File: src/rtl/keypad_event_scanner.sv
// keypad_event_scanner
// Scans a ROWS x COLS matrix keypad one row at a time and debounces each key
// on its own. Press, release and typematic-repeat events go into a small FIFO
// that is read through a valid/ready handshake.
module keypad_event_scanner #(
   parameter int ROWS         = 4,
   parameter int COLS         = 4,
   parameter int DWELL_CYCLES = 50000,
   parameter int DEB_SCANS    = 10,
   parameter int REP_DELAY    = 50,
   parameter int REP_PERIOD   = 10,
   parameter int FIFO_DEPTH   = 8
) (
   input  logic                          clk,
   input  logic                          RSTn,
   input  logic [COLS-1:0]               col,
   output logic [ROWS-1:0]               row,
   input  logic                          repeat_en,
   output logic [ROWS*COLS-1:0]          key_state,
   output logic                          light,
   output logic                          ev_valid,
   input  logic                          ev_ready,
   output logic [1:0]                    ev_type,
   output logic [$clog2(ROWS*COLS)-1:0]  ev_code,
   output logic                          ovf,
   input  logic                          ovf_clr
);

   localparam int KEYS    = ROWS * COLS;
   localparam int CODE_W  = $clog2(KEYS);
   localparam int ROW_W   = $clog2(ROWS);
   localparam int COL_W   = $clog2(COLS);
   localparam int DWELL_W = $clog2(DWELL_CYCLES);
   // DRIVE is sized so that DRIVE + SAMPLE + COMMIT spans exactly DWELL_CYCLES,
   // which keeps the full scan period at ROWS*DWELL_CYCLES clocks.
   localparam int DRIVE_LEN = DWELL_CYCLES - COLS - 1;
   localparam int DEB_W   = $clog2(DEB_SCANS + 1);
   localparam int REP_MAX = (REP_DELAY > REP_PERIOD) ? REP_DELAY : REP_PERIOD;
   localparam int REP_W   = $clog2(REP_MAX + 1);
   localparam int ADDR_W  = $clog2(FIFO_DEPTH);
   localparam int ENT_W   = CODE_W + 2;

   localparam logic [1:0] EV_RELEASE = 2'b00;
   localparam logic [1:0] EV_PRESS   = 2'b01;
   localparam logic [1:0] EV_REPEAT  = 2'b10;

   typedef enum logic [1:0] {
      ST_DRIVE,
      ST_SAMPLE,
      ST_COMMIT
   } state_t;

   // ---------------------------------------------------------------------
   // Column synchroniser
   // ---------------------------------------------------------------------
   logic [COLS-1:0] col_meta_reg;
   logic [COLS-1:0] col_sync_reg;

   // Two-flop synchroniser; idle columns read high (pulled up).
   always_ff @(posedge clk or negedge RSTn) begin
      if (!RSTn) begin
         col_meta_reg <= '1;
         col_sync_reg <= '1;
      end else begin
         col_meta_reg <= col;
         col_sync_reg <= col_meta_reg;
      end
   end

   // ---------------------------------------------------------------------
   // Scan FSM
   // ---------------------------------------------------------------------
   state_t             state_reg, state_next;
   logic [DWELL_W-1:0] dwell_reg, dwell_next;
   logic [ROW_W-1:0]   row_idx_reg, row_idx_next;
   logic [COL_W-1:0]   col_idx_reg, col_idx_next;
   logic [COLS-1:0]    sample_reg, sample_next;

   // Scan state and counters register.
   always_ff @(posedge clk or negedge RSTn) begin
      if (!RSTn) begin
         state_reg   <= ST_DRIVE;
         dwell_reg   <= '0;
         row_idx_reg <= '0;
         col_idx_reg <= '0;
         sample_reg  <= '1;
      end else begin
         state_reg   <= state_next;
         dwell_reg   <= dwell_next;
         row_idx_reg <= row_idx_next;
         col_idx_reg <= col_idx_next;
         sample_reg  <= sample_next;
      end
   end

   // Next-state logic: settle the row, latch its columns, then walk the keys.
   always_comb begin
      state_next   = state_reg;
      dwell_next   = dwell_reg;
      row_idx_next = row_idx_reg;
      col_idx_next = col_idx_reg;
      sample_next  = sample_reg;
      case (state_reg)
         ST_DRIVE: begin
            if (dwell_reg == DWELL_W'(DRIVE_LEN - 1)) begin
               dwell_next = '0;
               state_next = ST_SAMPLE;
            end else begin
               dwell_next = dwell_reg + 1'b1;
            end
         end
         ST_SAMPLE: begin
            sample_next = col_sync_reg;
            state_next  = ST_COMMIT;
         end
         ST_COMMIT: begin
            if (col_idx_reg == COL_W'(COLS - 1)) begin
               col_idx_next = '0;
               state_next   = ST_DRIVE;
               row_idx_next = (row_idx_reg == ROW_W'(ROWS - 1)) ? '0 : row_idx_reg + 1'b1;
            end else begin
               col_idx_next = col_idx_reg + 1'b1;
            end
         end
         default: state_next = ST_DRIVE;
      endcase
   end

   assign row = ~(ROWS'(1) << row_idx_reg);

   logic              commit;
   logic [CODE_W-1:0] cur_key;
   logic              cur_raw;

   assign commit  = (state_reg == ST_COMMIT);
   assign cur_key = CODE_W'(row_idx_reg) * CODE_W'(COLS) + CODE_W'(col_idx_reg);
   assign cur_raw = ~sample_reg[col_idx_reg];

   // ---------------------------------------------------------------------
   // Per-key debounce
   // ---------------------------------------------------------------------
   logic [KEYS-1:0] press_vec;
   logic [KEYS-1:0] release_vec;

   genvar gi;
   generate
      for (gi = 0; gi < KEYS; gi++) begin : g_key
         localparam int KR = gi / COLS;
         localparam int KC = gi % COLS;
         logic             sel;
         logic             raw;
         logic             flip;
         logic             stable_reg, stable_next;
         logic [DEB_W-1:0] deb_cnt_reg, deb_cnt_next;

         assign sel = commit && (row_idx_reg == ROW_W'(KR)) && (col_idx_reg == COL_W'(KC));
         assign raw = ~sample_reg[KC];

         // Count consecutive disagreeing scans; flip the stable level once enough accumulate.
         always_comb begin
            deb_cnt_next = deb_cnt_reg;
            stable_next  = stable_reg;
            flip         = 1'b0;
            if (sel) begin
               if (raw == stable_reg) begin
                  deb_cnt_next = '0;
               end else if (deb_cnt_reg == DEB_W'(DEB_SCANS - 1)) begin
                  deb_cnt_next = '0;
                  stable_next  = ~stable_reg;
                  flip         = 1'b1;
               end else begin
                  deb_cnt_next = deb_cnt_reg + 1'b1;
               end
            end
         end

         // Debounce state register for this key.
         always_ff @(posedge clk or negedge RSTn) begin
            if (!RSTn) begin
               stable_reg  <= 1'b0;
               deb_cnt_reg <= '0;
            end else begin
               stable_reg  <= stable_next;
               deb_cnt_reg <= deb_cnt_next;
            end
         end

         assign key_state[gi]   = stable_reg;
         assign press_vec[gi]   = flip & ~stable_reg;
         assign release_vec[gi] = flip & stable_reg;
      end
   endgenerate

   logic press_any;
   logic release_any;

   assign press_any   = |press_vec;
   assign release_any = |release_vec;
   assign light       = |key_state;

   // ---------------------------------------------------------------------
   // Typematic repeat tracker (most recently pressed key only)
   // ---------------------------------------------------------------------
   logic              trk_armed_reg, trk_armed_next;
   logic              trk_first_reg, trk_first_next;
   logic [CODE_W-1:0] trk_code_reg, trk_code_next;
   logic [REP_W-1:0]  trk_cnt_reg, trk_cnt_next;
   logic [REP_W-1:0]  trk_cnt_inc;
   logic [REP_W-1:0]  trk_target;
   logic              rep_hit;

   assign trk_cnt_inc = trk_cnt_reg + 1'b1;
   assign trk_target  = trk_first_reg ? REP_W'(REP_DELAY) : REP_W'(REP_PERIOD);

   // Tracker state register.
   always_ff @(posedge clk or negedge RSTn) begin
      if (!RSTn) begin
         trk_armed_reg <= 1'b0;
         trk_first_reg <= 1'b1;
         trk_code_reg  <= '0;
         trk_cnt_reg   <= '0;
      end else begin
         trk_armed_reg <= trk_armed_next;
         trk_first_reg <= trk_first_next;
         trk_code_reg  <= trk_code_next;
         trk_cnt_reg   <= trk_cnt_next;
      end
   end

   // Retarget on press, disarm on release or disable, and count held scans.
   // Counting pauses while the raw pin reads released, so a key whose release
   // is still being debounced emits no further repeats.
   always_comb begin
      trk_armed_next = trk_armed_reg;
      trk_first_next = trk_first_reg;
      trk_code_next  = trk_code_reg;
      trk_cnt_next   = trk_cnt_reg;
      rep_hit        = 1'b0;
      if (press_any && repeat_en) begin
         trk_armed_next = 1'b1;
         trk_first_next = 1'b1;
         trk_code_next  = cur_key;
         trk_cnt_next   = '0;
      end else if (!repeat_en || (release_any && (cur_key == trk_code_reg))) begin
         trk_armed_next = 1'b0;
      end else if (trk_armed_reg && commit && (cur_key == trk_code_reg) && cur_raw) begin
         if (trk_cnt_inc == trk_target) begin
            rep_hit        = 1'b1;
            trk_cnt_next   = '0;
            trk_first_next = 1'b0;
         end else begin
            trk_cnt_next = trk_cnt_inc;
         end
      end
   end

   // ---------------------------------------------------------------------
   // Event FIFO
   // ---------------------------------------------------------------------
   logic             push_valid;
   logic [1:0]       push_type;
   logic             fifo_empty;
   logic             fifo_full;
   logic             pop;
   logic             push_ok;
   logic             drop;
   logic [ADDR_W:0]  wr_ptr_reg;
   logic [ADDR_W:0]  rd_ptr_reg;
   logic [ENT_W-1:0] mem_reg [FIFO_DEPTH];
   logic             ovf_reg;

   // A debounce flip on the committed key takes priority over a repeat.
   assign push_valid = press_any | release_any | rep_hit;
   assign push_type  = press_any ? EV_PRESS : (release_any ? EV_RELEASE : EV_REPEAT);

   assign fifo_empty = (wr_ptr_reg == rd_ptr_reg);
   assign fifo_full  = (wr_ptr_reg[ADDR_W] != rd_ptr_reg[ADDR_W]) &&
                       (wr_ptr_reg[ADDR_W-1:0] == rd_ptr_reg[ADDR_W-1:0]);
   assign pop        = ~fifo_empty & ev_ready;
   assign push_ok    = push_valid & (~fifo_full | pop);
   assign drop       = push_valid & ~push_ok;

   // FIFO storage and pointers; entries reset so the head reads zero after reset.
   always_ff @(posedge clk or negedge RSTn) begin
      if (!RSTn) begin
         wr_ptr_reg <= '0;
         rd_ptr_reg <= '0;
         for (int i = 0; i < FIFO_DEPTH; i++) begin
            mem_reg[i] <= '0;
         end
      end else begin
         if (push_ok) begin
            mem_reg[wr_ptr_reg[ADDR_W-1:0]] <= {push_type, cur_key};
            wr_ptr_reg <= wr_ptr_reg + 1'b1;
         end
         if (pop) begin
            rd_ptr_reg <= rd_ptr_reg + 1'b1;
         end
      end
   end

   // Sticky overflow flag; a new drop outranks a clear in the same cycle.
   always_ff @(posedge clk or negedge RSTn) begin
      if (!RSTn) begin
         ovf_reg <= 1'b0;
      end else if (drop) begin
         ovf_reg <= 1'b1;
      end else if (ovf_clr) begin
         ovf_reg <= 1'b0;
      end
   end

   assign ovf                = ovf_reg;
   assign ev_valid           = ~fifo_empty;
   assign {ev_type, ev_code} = mem_reg[rd_ptr_reg[ADDR_W-1:0]];

endmodule

File: config.mk
export PLATFORM = ihp-sg13g2
export DESIGN_NAME = keypad_event_scanner
export DESIGN_NICKNAME = d
export VERILOG_FILES = /design/src/rtl/keypad_event_scanner.sv
export SDC_FILE = /design/constraint.sdc
export NUM_CORES = 1
export LEC_CHECK = 0
export ABC_AREA = 1
export BUFFER_PORTS_ARGS = -buffer_cell sg13g2_buf_2
export CORE_ASPECT_RATIO = 0.5
export CORE_MARGIN = 18
export CORE_UTILIZATION = 50
export CTS_BUF_LIST = sg13g2_buf_16
export DETAILED_ROUTE_END_ITERATION = 10
export PLACE_DENSITY = 0.66
export RECOVER_POWER = 50
export SYNTH_ARGS = -nofsm -noshare
export SYNTH_HDL_FRONTEND = slang
export SYNTH_SLANG_ARGS = --single-unit
File: constraint.sdc
create_clock -name clk -period 2.5 [get_ports clk]
set_clock_uncertainty 0.2 [all_clocks]
set_input_delay 0.375 -clock clk [delete_from_list [all_inputs] [get_ports clk]]
set_output_delay 0.375 -clock clk [all_outputs]
set_load 0.02 [all_outputs]
After elaboration in Yosys (flattened, before gate mapping)
Cells that the tools add are included.
- input bits: 9
- register bits after elaboration: 183
- word-level logic and storage cells: 384
- output and inout bits: 29
- $add $sub $neg: 23
- reduce and logical (&&, ||, !) cells: 59
- equal/unequal tests: 49
- magnitude comparators: 4
- bitwise operators: 81
- multiplexer cells: 113
- shift operators: 1
- operators by type and width (cell ; count):
    two-way mux 4 bit ; 32
    adder 4 x 1 -> 4 bit (second input constant) ; 18
    equality test 4 bit (second input constant) ; 16
    two-way mux 1 bit ; 61
    AND reduction 3 bit ; 17
    bitwise mux 48 bit ; 1
    two-way mux 6 bit ; 8
    OR reduction 16 bit ; 3
    NOT 1 bit ; 40
    bitwise AND 1 bit ; 35
    logical AND 1 bit ; 27
    binary-select mux 6 bit (select 3 bit) ; 1
    demux 6 bit (select 3 bit) ; 1
    adder 16 x 1 -> 16 bit (second input constant) ; 1
    equality test 1 bit ; 16
    equality test 16 bit (second input constant) ; 1
    two-way mux 16 bit ; 1
    two-way mux 2 bit ; 6
    equality test 2 bit (second input constant) ; 5
    equality test 4 bit ; 2
    greater-or-equal comparator 4 bit (second input constant) ; 2
    NOT 3 -> 4 bit ; 2
    nonzero test 2 bit ; 4
    adder 6 x 1 -> 6 bit (second input constant) ; 1
    19 further kinds ; 29

Logic depth before layout (Yosys ltp)
Gate-level depths: netlist (run 1).
- word-level depth: 15
- gate-level depth with buffers: 21
- depth with buffers taken out: 17

Worst setup path before layout (run 1)
Ideal clock, no wire load.
- path kind: register to register
- start point: register row_idx_reg[0]
- end point: register mem_reg[2] in the netlist's numbering
- library setup time: 126 ps
- period minus slack after synthesis: 1832 ps
- cell stages (with the launch flop): 20
- arrival time: 1505 ps
- path slack: 668 ps
- buffers on the path: 4
- required time: 2174 ps
- cell sequence: dfrbpq_1 buf_8 nor2_2 nand3_1 inv_4 nand2b_2 nor2_2 nor2_1 nand2_2 nor2_2 nand2_2 nor2_2 buf_8 nand2_2 buf_8 nand2_2 nor2b_2 buf_8 nand2_2 o21ai_1
- longest elaborated chain between the ends: 12
- elaborated cells on any way between the ends: 88
- those cells by class: 1 x add/sub; 4 x eq/ne; 20 x mux; 35 x bitwise; 28 x reduce/logical
- RTL lines (what ; line ; source):
    start: declaration ; 75 ; logic [ROW_W-1:0] row_idx_reg, row_idx_next;
    start signal: assignment ; 90 ; row_idx_reg <= row_idx_next;
    equality test 2 x 1 -> 1 bit, or another cell as far along ; 156 ; assign sel = commit && (row_idx_reg == ROW_W'(KR)) && (col_idx_reg == COL_W'(KC));
    logical AND 1 bit (2 in a row) ; 156 ;
    two-way mux 1 bit ; 164 ; if (sel) begin
    bitwise AND 1 bit ; 190 ; assign release_vec[gi] = flip & stable_reg;
    OR reduction 16 bit ; 198 ; assign release_any = |release_vec;
    logical AND 1 bit ; 244 ; end else if (!repeat_en || (release_any && (cur_key == trk_code_reg))) begin
    logical OR 1 bit ; 244 ;
    two-way mux 1 bit ; 244 ;
    two-way mux 1 bit ; 239 ; if (press_any && repeat_en) begin
    bitwise OR 1 bit ; 273 ; assign push_valid = press_any | release_any | rep_hit;
    bitwise AND 1 bit ; 280 ; assign push_ok = push_valid & (~fifo_full | pop);
    end signal: indexed assignment ; 293 ; mem_reg[wr_ptr_reg[ADDR_W-1:0]] <= {push_type, cur_key};
    end: declaration ; 269 ; logic [ENT_W-1:0] mem_reg [FIFO_DEPTH];
Parallel ways exist; a longest one is shown, timed or not.
A chain may end at the register's enable or synchronous reset.

Worst setup path in the final report (run 1)
- start point: register sample_reg[2]
- end point: register mem_reg[39] in the netlist's numbering
- longest elaborated chain between the ends: 12
- elaborated cells on any way between the ends: 36
- those cells by class: 4 x eq/ne; 13 x mux; 13 x bitwise; 6 x reduce/logical
- RTL lines (what ; line ; source):
    start: declaration ; 77 ; logic [COLS-1:0] sample_reg, sample_next;
    start signal: assignment ; 92 ; sample_reg <= sample_next;
    NOT 1 bit ; 157 ; assign raw = ~sample_reg[KC];
    equality test 1 bit ; 165 ; if (raw == stable_reg) begin
    two-way mux 1 bit ; 165 ;
    two-way mux 1 bit ; 164 ;
    bitwise AND 1 bit ; 190 ;
    OR reduction 16 bit ; 198 ;
    logical AND 1 bit ; 244 ;
    logical OR 1 bit ; 244 ;
    two-way mux 1 bit ; 244 ;
    two-way mux 1 bit ; 239 ;
    bitwise OR 1 bit (*) ; 273 ;
    bitwise AND 1 bit (*) ; 280 ;
Every way passes the cells marked *; elsewhere a longest branch is shown, timed or not. The select of a mux whose other input is x is not followed.

==> impl_metrics.tcl, run 1 <==
set metrics [dict create \
    r2r_end "mem_reg[39]" \
    hold_viol 0 \
    root_buffer "buf_16" \
    grt_overflow_total 0 \
    fp.dieW_um 302 \
    holdPathEnd "g_key[14].deb_cnt_reg[3]" \
    timing.fmax_mhz 436 \
    reg2regPathDepth 15 \
    synth_common_cells "nand2_1, dfrbpq_1, inv_1" \
    yosys_warnings 1 \
    synth-seq-cells 183 \
    final_cell_area_um2 20400 \
    synthCells 1176 \
    cts_buffers 49 \
    slew_viol_final 0 \
    worstHoldPathType "flop to flop" \
    htreeDepth 5 \
    numPortBuffers 37 \
    vias 8084 \
    synth_ff_type "dfrbpq_1" \
    synth_area_leader_cell "dfrbpq_1" \
    cts_tree "done" \
    crit_family "simple AND/OR/NAND/NOR gates" \
    synth.area.top_cells "dfrbpq_1, nand2_1, nor2_1, nor3_1, inv_1" \
    nets 1306 \
    grt_max_degree 17 \
    rsz0062_at_grt "no" \
    worst_path_largest_cell_delay_ns 0.27 \
    drt_first_iter_violations 518 \
    tightestPinTransition_ns 0.418 \
    min_period_ns 2.30 \
    critPathLaunchType "flop" \
    cpMostUsedCell "nand2_1" \
    ir_worst_vdd_v 0.00966 \
    grtUsageTotal 0.0843 \
    initial_utilization 0.518 \
    powerDensity_nw_per_um2 415 \
    synth_cell_types 33 \
    ys_seq_area_frac 0.508 \
    violations "fanout limit" \
    clkTransAtPathRegs_ns 0.02 \
    cts_sinks 183 \
    io_pins 38 \
    grt_pass1_wl_um 51800 \
    syn_area_per_cell_um2 15.0 \
    postRouteAntennaNets 0 \
    wire_per_inst_um 24.6 \
    syn_area_um2 17600 \
    min_path_cells 1 \
    tapCellCount 0 \
    die_area_um2 50900 \
    diodes 0 \
    critPathRequiredTime_ns 2.46 \
    gp_congestion 0.460 \
    clkLatencyLatePin_ns 0.29 \
    setup_tns_ns 0 \
    path_max_fanout 8 \
    max_cap_viol_count 0 \
    areaGrowthSynthToFinish_pct 15.7 \
    wirelength_um 32000 \
    synth_top_area_share 0.508 \
    crit_chain "inv_1, buf_1, nand2_1, nor3_1, nor2_1, nand2_1, nor2_1, nand2_1, nand2_1, nand3_1, a21oi_2, buf_2, buf_1, nand4_1, nand2_1" \
    max-clock-path-buffers 3 \
    post-route-drc-count 0 \
    grt_pass1_vias 8142 \
    layout-drive-gt1-share 0.117 \
    row_count 34 \
    dpl-instance-area_um2 17900 \
    crit_type "flop to flop" \
    antenna_found_initial 0 \
    setup_viol 0 \
    hpwl_um 24000 \
    crit-reg2reg-launch "sample_reg[2]" \
    r2r_setup_slack_ns 0.20 \
    critPathSlowestCell "dfrbpq_1" \
    crit_buf_inv 4 \
    synth_most_common_cell "nand2_1" \
    fanout_violations 1 \
    chipHeight_um 169 \
    coreArea_um2 34100 \
    leakagePower_uw 0.989 \
    cp_num_cells 15 \
    routed_via_density 6.20 \
    status "complete, but fails checks" \
    slew_headroom 0.833 \
    fin_crit_sh 0.918 \
    largest_reg_flops 64 \
    end_kind "flop" \
    min_from "g_key[14].deb_cnt_reg[3]" \
    worstPathArrival_ns 2.26 \
    hold_slack_ns 0.0846 \
    syn_nets 1185 \
    detailedRoute.firstPassIterationCount 5 \
]
## worst reg2reg max path, delay by kind of cell, from the launching register on
family	cells	stage delay, ns
AO/OA/AOI/OAI	1	0.20
buffers and inverters	4	0.60
flip-flops	1	0.27
AND/OR/NAND/NOR	10	0.89
## stage by stage
stage | setup slack, ns | total power, µW | instances | utilization
after floorplan | 0.668 | 4330 | 1176 | -
final | 0.204 | 8470 | 1304 | 0.600
after CTS | 0.0577 | 8500 | 1292 | 0.597
after global placement | 0.197 | 4540 | 1224 | 0.525
after global routing | 0.00188 | 8680 | 1304 | 0.600
after detailed placement | 0.0916 | 4550 | 1225 | 0.526
## repair_timing
action                                  4_1_cts  5_1_grt
gates resized for setup                       0        3
hold endpoints to repair                      9        0
setup buffers                                 0       12
hold buffers                                  9        0
endpoints found under the setup margin        0       46
## how the worst max path moves through the flow
stage                    from  slack [ns]     endpoint
5_1_grt         sample_reg[2]       0.002  mem_reg[39]
3_5_place_dp   col_idx_reg[0]        0.09  mem_reg[39]
3_3_place_gp   col_idx_reg[0]        0.20   mem_reg[8]
2_1_floorplan  row_idx_reg[0]        0.67   mem_reg[2]
6_report        sample_reg[2]        0.20  mem_reg[39]
4_1_cts        col_idx_reg[0]        0.06  mem_reg[39]
## placed cells by master (no fill, tap or decap), types with 12 or more instances in the layout
master / instances
buf_2: 28
nor2_1: 123
dfrbpq_1: 182
a21oi_1: 48
nor2b_1: 21
inv_1: 136
nand2_2: 17
inv_2: 16
buf_16: 49
nand4_1: 53
nor3_1: 76
nand2_1: 202
xnor2_1: 32
nand3_1: 41
nor2_2: 17
nand2b_1: 35
buf_1: 92
o21ai_1: 41
a221oi_1: 12
## per-layer routing
metal / routed length (µm) / vias up / GRT usage
Metal2: 17000 / 3677 / 0.212
Metal1: - / 4205 / -
Metal5: 50 / - / 0
Metal3: 13800 / 195 / 0.132
Metal4: 1240 / 7 / 0.00110
## power by group
| group | total (µW) | internal [µW] | switching, µW |
|---|---|---|---|
| Clock | 3950 | 2850 | 1100 |
| Combinational | 516 | 184 | 332 |
| Sequential | 4010 | 3980 | 25.1 |
| Total | 8470 | 7020 | 1450 |
## layout make-up
| class | instances | area (µm²) |
|---|---|---|
| inverters | 145 | 829 |
| multi-input cells | 782 | 7180 |
| clock buffers | 49 | 2220 |
| fillers | 1743 | 13600 |
| clock inverters | 9 | 49.0 |
| flip-flops and latches | 183 | 8970 |
| repair buffers | 136 | 1170 |
## cells by family after synthesis
group,share of synthesized area
multiplexers,0.00823
AO/OA/AOI/OAI,0.0625
flip-flops,0.508
XOR/XNOR,0.0337
buffers and inverters,0.0843
AND/OR/NAND/NOR,0.303
(Power assumes the default switching activity.)
==> run 2: changes to the inputs <==
--- a/config.mk
+++ b/config.mk
@@ -5,8 +5,8 @@
 export SDC_FILE = /design/constraint.sdc
 export NUM_CORES = 1
 export LEC_CHECK = 0
-export ABC_AREA = 1
 export BUFFER_PORTS_ARGS = -buffer_cell sg13g2_buf_2
+export CAP_MARGIN = 5
 export CORE_ASPECT_RATIO = 0.5
 export CORE_MARGIN = 18
 export CORE_UTILIZATION = 50
==> impl_metrics.tcl, run 2 <==
set metrics [dict create \
    status "complete, but fails checks" \
    violations "fanout limit" \
    min_path_cells 2 \
    fanout_violations 1 \
    wire_per_inst_um 27.8 \
    critPathLaunchType "flop" \
    vias 7711 \
    syn_nets 1063 \
    path_max_fanout 8 \
    fin_crit_sh 0.916 \
    grtUsageTotal 0.0810 \
    synth_common_cells "dfrbpq_1, o21ai_1, nand2_1" \
    routed_via_density 6.73 \
    ys_seq_area_frac 0.489 \
    layout-drive-gt1-share 0.100 \
    areaGrowthSynthToFinish_pct 13.2 \
    setup_tns_ns 0 \
    wl_metal4_um 734 \
    hold_slack_ns 0.0774 \
    initial_utilization 0.513 \
    fp.dieW_um 307 \
    coreArea_um2 35800 \
    min_from "col_sync_reg[2]" \
    grt_pass1_vias 7855 \
    antenna_found_initial 0 \
    crit_type "flop to flop" \
    setup_viol 0 \
    cts_tree "done" \
    final_common_cell "dfrbpq_1" \
    holdPathEnd "sample_reg[2]" \
    grt_max_degree 17 \
    critPathRequiredTime_ns 2.47 \
    ir_worst_vdd_v 0.0109 \
    die_area_um2 52600 \
    worstPathArrival_ns 2.26 \
    htreeDepth 5 \
    root_buffer "buf_16" \
    end_kind "flop" \
    drt_first_iter_violations 372 \
    rsz0062_at_grt "no" \
    max_cap_viol_count 0 \
    detailedRoute.firstPassIterationCount 5 \
    synthCells 1054 \
    synth_area_leader_cell "dfrbpq_1" \
    wl_metal3_um 14600 \
    timing.fmax_mhz 437 \
    tapCellCount 0 \
    grt_overflow_total 0 \
    post-route-drc-count 0 \
    hold_viol 0 \
    gp_congestion 0.456 \
    slew_viol_final 0 \
    max-clock-path-buffers 3 \
    numPortBuffers 37 \
    final_cell_mix "dfrbpq_1, o21ai_1, nand2_1" \
    slew_headroom 0.760 \
    postRouteAntennaNets 0 \
    min_period_ns 2.29 \
    powerDensity_nw_per_um2 406 \
    synth-seq-cells 183 \
    synth_top_area_share 0.489 \
    clkLatencyLatePin_ns 0.29 \
    diodes 0 \
    setup_slack_ns 0.210 \
    wirelength_metal2_um 16600 \
    clkTransAtPathRegs_ns 0.02 \
    largest_reg_flops 64 \
    nets 1147 \
    r2r_setup_slack_ns 0.21 \
    grt_pass1_wl_um 51200 \
    leakagePower_uw 1.09 \
    r2r_end "mem_reg[42]" \
    row_count 35 \
    synth_ff_type "dfrbpq_1" \
    chipHeight_um 171 \
    cts_buffers 49 \
    reg2regPathDepth 12 \
    yosys_warnings 1 \
    syn_area_per_cell_um2 17.4 \
    synth.area.top_cells "dfrbpq_1, mux2_1, o21ai_1, nand2_1, mux4_1" \
    tightestPinTransition_ns 0.603 \
    syn_area_um2 18300 \
    place_ws_ns 0.0807 \
    crit-reg2reg-launch "state_reg[0]" \
    worstHoldPathType "flop to flop" \
    wirelength_um 31900 \
    synth_cell_types 37 \
    hpwl_um 23600 \
    io_pins 38 \
    synth_most_common_cell "dfrbpq_1" \
    cts_sinks 183 \
]
run 2: what timing repair did:
action	CTS	global route
setup endpoints to repair	0	25
endpoints found under the hold margin	8	0
setup buffers	0	4
hold buffers	8	0
resized for setup	0	1
run 2: worst max-delay path: stages, from the launching register on:
cell	delay, ns
dfrbpq_1	0.22
nand3b_1	0.11
buf_4	0.12
buf_2	0.12
nor3_2	0.06
nand4_1	0.07
nand4_1	0.10
or4_1	0.25
nor4_2	0.20
buf_1	0.20
buf_1	0.18
a21oi_2	0.17
mux2_1	0.17
run 2: kinds of logic after synthesis:
logic type | Yosys count | synth area share
xor+xnor | 48 | 0.0380
flops | 183 | 0.489
compound gates | 198 | 0.106
simple gates | 388 | 0.199
mux | 86 | 0.0993
buf+inv | 151 | 0.0686
run 2: through the flow:
stage	std cells	instance area [µm²]	utilization	total power, µW
after detailed placement	1075	18300	0.512	4490
final	1145	20700	0.580	8430
after floorplan	1054	18300	-	4390
after global placement	1075	18300	0.512	4490
after CTS	1141	20700	0.580	8470
after global routing	1145	20700	0.580	8620
run 2: worst max-delay path by stage:
stage	slack, ns	to	startpoint
floorplan	0.63	mem_reg[36]	col_idx_reg[1]
global placement	0.17	mem_reg[3]	state_reg[1]
detailed placement	0.08	mem_reg[2]	state_reg[1]
CTS	0.08	mem_reg[2]	state_reg[1]
global route	0.02	mem_reg[47]	row_idx_reg[1]
finish	0.21	mem_reg[42]	state_reg[0]
run 2: final cells by class:
cell class | count | area, µm²
fillers | 1777 | 15000
flip-flops and latches | 183 | 8960
multi-input cells | 720 | 8110
clock buffers | 49 | 2220
repair buffers | 131 | 1110
inverters | 53 | 292
clock inverters | 9 | 49.0
run 2: metal layers:
| metal | GRT usage | share of wire | vias up |
|---|---|---|---|
| Metal1 | - | - | 3987 |
| Metal2 | 0.197 | 0.52 | 3570 |
| Metal3 | 0.134 | 0.46 | 152 |
| Metal4 | 0.000923 | 0.023 | 2 |
| Metal5 | 0 | 0.00097 | - |
run 2: where the power goes:
part	internal, µW	total, µW	switching, µW
registers	4000	4030	26.8
logic	277	439	162
clock network	2850	3960	1110
total	7120	8430	1300
==> run 3: changes to the inputs <==
--- a/config.mk
+++ b/config.mk
@@ -5,6 +5,7 @@
 export SDC_FILE = /design/constraint.sdc
 export NUM_CORES = 1
 export LEC_CHECK = 0
+export ABC_AREA = 1
 export BUFFER_PORTS_ARGS = -buffer_cell sg13g2_buf_2
 export CAP_MARGIN = 5
 export CORE_ASPECT_RATIO = 0.5
@@ -14,6 +15,7 @@
 export DETAILED_ROUTE_END_ITERATION = 10
 export PLACE_DENSITY = 0.66
 export RECOVER_POWER = 50
+export SETUP_SLACK_MARGIN = 0.4
 export SYNTH_ARGS = -nofsm -noshare
 export SYNTH_HDL_FRONTEND = slang
 export SYNTH_SLANG_ARGS = --single-unit
==> impl_metrics.tcl, run 3 (synthesis results as in run 1) <==
set metrics [dict create \
    nets 1357 \
    min_period_ns 2.20 \
    largest_reg_flops 64 \
    crit_buf_inv 4 \
    vias 8323 \
    p_seq_frac 0.473 \
    detailedRoute.firstPassIterationCount 5 \
    wirelength_um 33300 \
    utilization 0.622 \
    min_from "g_key[14].deb_cnt_reg[3]" \
    initial_utilization 0.518 \
    critPathRequiredTime_ns 2.46 \
    die_area_um2 50900 \
    chipHeight_um 169 \
    routed_via_density 6.14 \
    cts_buffers 49 \
    crit_family "simple AND/OR/NAND/NOR gates" \
    postRouteAntennaNets 0 \
    coreArea_um2 34100 \
    fanout_violations 1 \
    slew_viol_final 0 \
    cts_sinks 183 \
    grt_max_degree 17 \
    power_switching_uw 1460 \
    internal-power_uw 7020 \
    rsz0062_at_grt "yes" \
    clkPwrFrac 0.466 \
    ir_worst_vdd_v 0.00970 \
    setup_slack_ns 0.304 \
    powerDensity_nw_per_um2 400 \
    setup_tns_ns 0 \
    clkLatencyLatePin_ns 0.29 \
    worst_path_largest_cell_delay_ns 0.25 \
    clkTransAtPathRegs_ns 0.02 \
    hold_slack_ns 0.0834 \
    cts_tree "done" \
    io_pins 38 \
    grt_pass1_vias 8216 \
    hpwl_um 24000 \
    cpMostUsedCell "buf_8" \
    worstHoldPathType "flop to flop" \
    slew_headroom 0.833 \
    leakagePower_uw 0.956 \
    crit-reg2reg-launch "row_idx_reg[1]" \
    final_common_cell "nand2_1" \
    tapCellCount 0 \
    areaGrowthSynthToFinish_pct 20.1 \
    htreeDepth 5 \
    grtUsageTotal 0.0852 \
    post-route-drc-count 0 \
    p_sw_frac 0.172 \
    critPathSlowestCell "nand3_1" \
    crit_start "row_idx_reg[1]" \
    antenna_found_initial 0 \
    crit_chain "buf_8, nor2_1, nand3_1, buf_1, nor4_2, a21oi_1, nand2_1, nor2_1, nand2_2, nor2_2, a21oi_2, buf_8, buf_8, nand4_1, nand2_1" \
    tightestPinTransition_ns 0.418 \
    max_cap_viol_count 0 \
    dp.cells 1225 \
    final_cell_mix "nand2_1, dfrbpq_1, inv_1" \
    wire_per_inst_um 24.5 \
    root_buffer "buf_16" \
    worstPathArrival_ns 2.16 \
    max-clock-path-buffers 3 \
    layout-drive-gt1-share 0.160 \
    gp_congestion 0.460 \
    row_count 34 \
    drt_first_iter_violations 573 \
    pwr-share-comb 0.061 \
    end_kind "flop" \
    grt_pass1_wl_um 52300 \
    fin_cells 1355 \
    critPathLaunchType "flop" \
    diodes 0 \
    fin_crit_sh 0.879 \
    fp.dieW_um 302 \
    grt_overflow_total 0 \
    timing.fmax_mhz 455 \
    status "complete, but fails checks" \
    violations "fanout limit" \
    path_max_fanout 6 \
    hold_viol 0 \
    setup_viol 0 \
    place_ws_ns 0.0916 \
    numPortBuffers 37 \
    crit_type "flop to flop" \
]
-- run 3: cell count changes in the layout (fill, tap and decap cells not counted), moves of 16 or more --
cell      delta
nand2_2     +17
mux2_1      -65
a21o_1      -20
nor2_1      +83
buf_1       +25
a21oi_1     +16
nor3_1      +35
nor2_2      +18
inv_1       +70
nor3_2      +16
nand3b_1    -16
inv_2       +18
nand2_1     +83
o21ai_1     -77
-- run 3: path summary, 6_finish.rpt --
check,slack [ns],depth (start not counted),endpoint
max,0.30,15,mem_reg[34]
min,0.08,1,g_key[14].deb_cnt_reg[3]
max reg2reg,0.30,15,mem_reg[34]
min reg2reg,0.08,1,g_key[14].deb_cnt_reg[3]
max in group asynchronous,1.11,4,mem_reg[31]
min in group asynchronous,0.43,2,state_reg[0]
-- run 3: layout make-up --
type / instances / area, µm²
clock inverter: 9 / 49.0
fill: 1698 / 12900
clock buffer: 49 / 2220
timing repair buffer: 187 / 1770
multi-input combinational: 782 / 7320
inverter: 145 / 847
sequential: 183 / 8980
-- run 3: stage by stage --
stage / instance area (µm²) / total power (µW)
after global routing: 21200 / 8690
final: 21200 / 8480
after floorplan: 17600 / 4330
after global placement: 17900 / 4540
after CTS: 20600 / 8510
after detailed placement: 17900 / 4550
-- run 3: power by group through the flow --
stage	registers, µW	logic [µW]	clock network [µW]
after floorplan	4020	309	0
after global placement	4040	502	0
after detailed placement	4040	508	0
after CTS	4010	521	3970
after global routing	4010	577	4100
final	4010	520	3950
-- run 3: metal layers --
layer | up-vias | GRT usage | wire length [µm]
Metal1 | 4310 | - | -
Metal2 | 3799 | 0.215 | 17700
Metal3 | 214 | 0.133 | 14100
Metal4 | 0 | 0.00110 | 1390
Metal5 | - | 0 | 0
-- run 3: what timing repair did --
item	4_1_cts	5_1_grt
setup endpoints to repair	53	70
hold endpoints to repair	9	0
hold buffers	9	0
pin swaps	13	33
gates resized for setup	16	61
setup buffers	21	42
